$ cat src/rtl/interrupt_responder_if.sv
// Purpose : bundles the CPU/device-facing signals of the interrupt responder.
// Latency : none (wires only).
// Backpressure: none; ack/eoi are single-cycle strobes qualified by the responder state.
// Ports   : src/en_we/en_wd/stat_clr/ack/eoi driven by master; statout/intout/irq/
//           vector/vec_valid driven by slave (the responder).
interface interrupt_responder_if;
  logic [7:0] src;
  logic       en_we;
  logic [7:0] en_wd;
  logic [7:0] stat_clr;
  logic       ack;
  logic       eoi;
  logic [7:0] statout;
  logic [7:0] intout;
  logic       irq;
  logic [2:0] vector;
  logic       vec_valid;

  modport master (
    output src, en_we, en_wd, stat_clr, ack, eoi,
    input  statout, intout, irq, vector, vec_valid
  );

  modport slave (
    input  src, en_we, en_wd, stat_clr, ack, eoi,
    output statout, intout, irq, vector, vec_valid
  );
endinterface

$ cat src/rtl/interrupt_responder.sv
// Purpose : 8-source interrupt responder with pending/enable registers, fixed
//           lowest-index priority and an IDLE/REQ/SERVICE handshake with the CPU.
// Latency : src pulse in cycle n -> statout after edge n -> irq high in cycle n+2.
// Backpressure: irq is held until ack (or until nothing enabled is pending);
//           vector is held until eoi; ack/eoi in other states are ignored.
// Ports   : clk, reset (sync, active-high); bus (slave modport) carries src,
//           en_we/en_wd, stat_clr, ack, eoi in and statout, intout, irq,
//           vector, vec_valid out.
module interrupt_responder (
  input logic                  clk,
  input logic                  reset,
  interrupt_responder_if.slave bus
);

  typedef enum logic [1:0] {
    IDLE    = 2'd0,
    REQ     = 2'd1,
    SERVICE = 2'd2
  } state_t;

  state_t     state;
  state_t     state_nxt;
  logic [7:0] pend;
  logic [7:0] enab;
  logic [7:0] active;
  logic [7:0] ack_clear;
  logic [2:0] pri_idx;
  logic [2:0] vec;
  logic       req_cond;
  logic       take;

  // Priority and request are computed from registered pend/enab only, so a
  // src pulse in the ack cycle cannot steer the vector choice.
  always_comb begin
    active   = pend & enab;
    req_cond = |active;
    pri_idx  = 3'd0;
    // Scan from the top down so the lowest set index is the last one written.
    for (int i = 7; i >= 0; i--) begin
      if (active[i]) begin
        pri_idx = 3'(i);
      end
    end
  end

  always_comb begin
    state_nxt = state;
    take      = 1'b0;
    case (state)
      IDLE: begin
        if (req_cond) begin
          state_nxt = REQ;
        end
      end
      REQ: begin
        // An ack with nothing left to service is treated like no ack.
        if (bus.ack && req_cond) begin
          take      = 1'b1;
          state_nxt = SERVICE;
        end else if (!req_cond) begin
          state_nxt = IDLE;
        end
      end
      SERVICE: begin
        if (bus.eoi) begin
          state_nxt = IDLE;
        end
      end
      default: begin
        state_nxt = IDLE;
      end
    endcase
  end

  assign ack_clear = take ? (8'h01 << pri_idx) : 8'h00;

  always_ff @(posedge clk) begin
    if (reset) begin
      state <= IDLE;
      pend  <= 8'h00;
      enab  <= 8'h00;
      vec   <= 3'd0;
    end else begin
      state <= state_nxt;
      // A new source event wins over any clear landing in the same cycle.
      pend  <= bus.src | (pend & ~bus.stat_clr & ~ack_clear);
      if (bus.en_we) begin
        enab <= bus.en_wd;
      end
      if (take) begin
        vec <= pri_idx;
      end
    end
  end

  assign bus.statout   = pend;
  assign bus.intout    = enab;
  assign bus.irq       = (state == REQ);
  assign bus.vec_valid = (state == SERVICE);
  assign bus.vector    = vec;

endmodule
$ cat src/flat_wrapper.sv
// flat-port wrapper written by rule: the top's interface ports become plain ports
module interrupt_responder_flat 
  (clk, reset, bus_src, bus_en_we, bus_en_wd, bus_stat_clr, bus_ack, bus_eoi, bus_statout, bus_intout, bus_irq, bus_vector, bus_vec_valid);
  interrupt_responder_if bus_i ();
  input logic clk;
  input logic reset;
  input wire logic [$bits(bus_i.src)-1:0] bus_src;
  input wire logic [$bits(bus_i.en_we)-1:0] bus_en_we;
  input wire logic [$bits(bus_i.en_wd)-1:0] bus_en_wd;
  input wire logic [$bits(bus_i.stat_clr)-1:0] bus_stat_clr;
  input wire logic [$bits(bus_i.ack)-1:0] bus_ack;
  input wire logic [$bits(bus_i.eoi)-1:0] bus_eoi;
  output wire logic [$bits(bus_i.statout)-1:0] bus_statout;
  output wire logic [$bits(bus_i.intout)-1:0] bus_intout;
  output wire logic [$bits(bus_i.irq)-1:0] bus_irq;
  output wire logic [$bits(bus_i.vector)-1:0] bus_vector;
  output wire logic [$bits(bus_i.vec_valid)-1:0] bus_vec_valid;
  assign bus_i.src = bus_src;
  assign bus_i.en_we = bus_en_we;
  assign bus_i.en_wd = bus_en_wd;
  assign bus_i.stat_clr = bus_stat_clr;
  assign bus_i.ack = bus_ack;
  assign bus_i.eoi = bus_eoi;
  assign bus_statout = bus_i.statout;
  assign bus_intout = bus_i.intout;
  assign bus_irq = bus_i.irq;
  assign bus_vector = bus_i.vector;
  assign bus_vec_valid = bus_i.vec_valid;
  interrupt_responder u_core (.clk(clk), .reset(reset), .bus(bus_i));
endmodule
$ cat config.mk
export PLATFORM = ihp-sg13g2
export DESIGN_NAME = interrupt_responder_flat
export DESIGN_NICKNAME = d
export VERILOG_FILES = /design/src/rtl/interrupt_responder_if.sv /design/src/rtl/interrupt_responder.sv /design/src/flat_wrapper.sv
export SDC_FILE = /design/constraint.sdc
export NUM_CORES = 1
export LEC_CHECK = 0
export BUFFER_PORTS_ARGS = -buffer_cell sg13g2_buf_2
export CAP_MARGIN = 10
export CORE_MARGIN = 35
export CORE_UTILIZATION = 30
export CTS_BUF_LIST = sg13g2_buf_4
export DETAILED_ROUTE_END_ITERATION = 10
export PLACE_DENSITY = 0.57
export SYNTH_ARGS = -nofsm -noshare
export SYNTH_HDL_FRONTEND = slang
export SYNTH_SLANG_ARGS = --single-unit
$ cat constraint.sdc
create_clock -name clk -period 1.1 [get_ports clk]
set_input_delay 0.055 -clock clk [delete_from_list [all_inputs] [get_ports clk]]
set_output_delay 0.055 -clock clk [all_outputs]
set_load 0.01 [all_outputs]
==> results.toml <==
[run_status]
outcome = "complete, no violations"

[sta]
period_share = 0.928
drv_fanout = 0
final-setup-viol-count = 0
skew_ns = 0.00230
slew_viol_final = 0
setup_tns_ns = 0
period_needed_ns = 1.02
hold_viol = 0
setup_ws_ns = 0.0788
rsz0062_at_grt = "false"
clock.fmax_mhz = 979
worst_slew_pin_slew_ns = 0.258
relSlewSlack = 0.897

[cells_and_area]
seq_area_mm2 = 0.00103
drive_gt1_frac = 0.271
fin_cells = 207
nets = 235
fillers = 407
multi_input_area_um2 = 913
syn2layout_area_growth_pct = 34.3
antenna_cells = 0

[logic_synthesis]
yosysMostFrequentCell = "dfrbpq_1"
synth.avg_cell_area_um2 = 15.8
yosys.area.top_type = "dfrbpq_1"
syn_area_mm2 = 0.00202
synth_cells = 128
synth_top_area_frac = 0.509
ys_seq_area_frac = 0.509
synthTopCellsByCount = "dfrbpq_1, a21oi_1, nand2b_1"
synth_cell_types = 23
yosys_warnings = 1
ys.flop_type = "dfrbpq_1"
synthTopCellsByArea = "dfrbpq_1, a21oi_1, nand2b_1"
synth_seq_cells = 21

[placed_design]
hpwl_mm = 4.99
finalWeightedCongestion = 0.540
post-place-ws_ns = 0.101
port_buffers = 49
placed_cells = 199

[worst_setup_path]
cp_data_required_time_ns = 1.16
critPathKind = "flip-flop to flip-flop"
crit_path_end_kind = "flip-flop"
critPathMaxFanout = 6
arrival_ns = 1.08
cp-start-kind = "flip-flop"

[floorplanning]
dieArea_mm2 = 0.0231
die_x_um = 152
die_h_um = 152
tap_cells = 0
ioPinCount = 50
initial_core_util = 0.327
core_mm2 = 0.00617
num_rows = 20

[global_route]
grt_pass1_vias = 1176
grt_use_total = 0.0328
grt_max_degree = 9
grt_antenna_before_repair = 0
grt_first_pass_wirelength_mm = 8.31
overflow = 0

[clock_tree]
cts.path.max_buffers = 2
cts_root_buffer = "buf_4"
hold_buffers = 0
insertion_delay_ns = 0.19
cts_post_setup_buffers_inserted = 0
clk_pin_slew_ns = 0.04
clock-sinks = 21
tritoncts = "built"
cts_resized = 0
cts-htree-levels = 2
cts_buffers = 5

[drt]
ant_nets = 0
first_pass_iters = 4
routed_wl_mm = 5.68
drtIter0Drc = 42
routedWlPerCell_um = 27.4
drc_errors = 0
wl_metal4_um = 112
route.detailed.vias_per_inst = 5.27
wl_metal3_mm = 2.53
vias = 1091
wl_metal2_mm = 3.04

[job]
maxCapViolCount = 0

[pwr]
p_per_area_mw_per_mm2 = 596
p_leak_nw = 223
ir_drop_mv = 7.26

[worst_hold_path]
hold_path_class = "input port to flip-flop"
==> where the power goes <==
part           internal (W)  switching [W]
Clock              0.000175       0.000166
Sequential          0.00107      0.0000271
Combinational     0.0000858      0.0000885
==> cells in the final DEF (no fill, tap or decap) <==
| master | instances |
|---|---|
| a221oi_1 | 6 |
| nand2_2 | 1 |
| and4_1 | 1 |
| nor4_1 | 3 |
| nand2b_1 | 16 |
| inv_1 | 12 |
| and3_1 | 2 |
| a21o_1 | 2 |
| a21oi_1 | 17 |
| buf_1 | 5 |
| nand3_1 | 1 |
| nand3b_1 | 3 |
| nor3_1 | 1 |
| nor2_1 | 3 |
| tiehi | 21 |
| o21ai_1 | 5 |
| dfrbpq_1 | 21 |
| nand2_1 | 15 |
| nor3_2 | 1 |
| nor2b_1 | 4 |
| and2_1 | 5 |
| buf_2 | 49 |
| buf_4 | 5 |
| nand4_1 | 3 |
| a22oi_1 | 5 |
==> cell type report <==
| type | count | share of cell area |
|---|---|---|
| Sequential cell | 21 | 0.379 |
| Multi-Input combinational cell | 94 | 0.336 |
| Timing Repair Buffer | 54 | 0.177 |
| Tie cell | 21 | 0.0562 |
| Clock buffer | 5 | 0.0268 |
| Inverter | 9 | 0.0181 |
| Clock inverter | 3 | 0.00602 |
==> per-stage QoR <==
step	total power (W)	instance area, um2	utilization	hold WS, ns
finish	0.00162	2710	0.440	0.0265
CTS	0.00164	2710	0.440	0.0153
global route	0.00168	2710	0.440	0.0166
global placement	0.00128	2620	0.425	0.217
floorplan	0.00119	2160	-	0.150
detailed placement	0.00129	2620	0.425	0.217
==> layer usage <==
metal   global-route usage  vias to the layer above  part of all wire
Metal1                   -                      604                 -
Metal2              0.0784                      465              0.53
Metal3              0.0549                       22              0.45
Metal4                   0                        0             0.020
Metal5                   0                        -                 0
==> cell families after synthesis <==
| kind of cell | count (synthesis) | synth area share |
|---|---|---|
| AO/OA/AOI/OAI | 35 | 0.181 |
| buffers and inverters | 12 | 0.0350 |
| flip-flops | 21 | 0.509 |
| AND/OR/NAND/NOR | 59 | 0.270 |
| other | 1 | 0.00359 |
==> sequential cells by signal (all words and copies together), names as in the netlist <==
signal	count
u_core.bus.intout	8
u_core.bus.statout	8
u_core.bus.vector	3
u_core.state	2
==> worst max-delay path, stage by stage, from the launching register on <==
cell	delay, ns
dfrbpq_1	0.22
a22oi_1	0.23
nand3_1	0.21
nor3_2	0.13
a221oi_1	0.10
==> path summary, 6_finish.rpt <==
| path | start | to | slack (ns) | depth (start not counted) |
|---|---|---|---|---|
| setup / recovery | u_core.bus.intout[0] | u_core.bus.statout[6] | 0.08 | 4 |
| setup reg to reg | u_core.bus.intout[0] | u_core.bus.statout[6] | 0.08 | 4 |
| hold reg to reg | u_core.state[1] | u_core.state[0] | 0.30 | 1 |
| hold / removal | bus_src[2] | u_core.bus.statout[2] | 0.03 | 3 |
(Power assumes the default switching activity.)
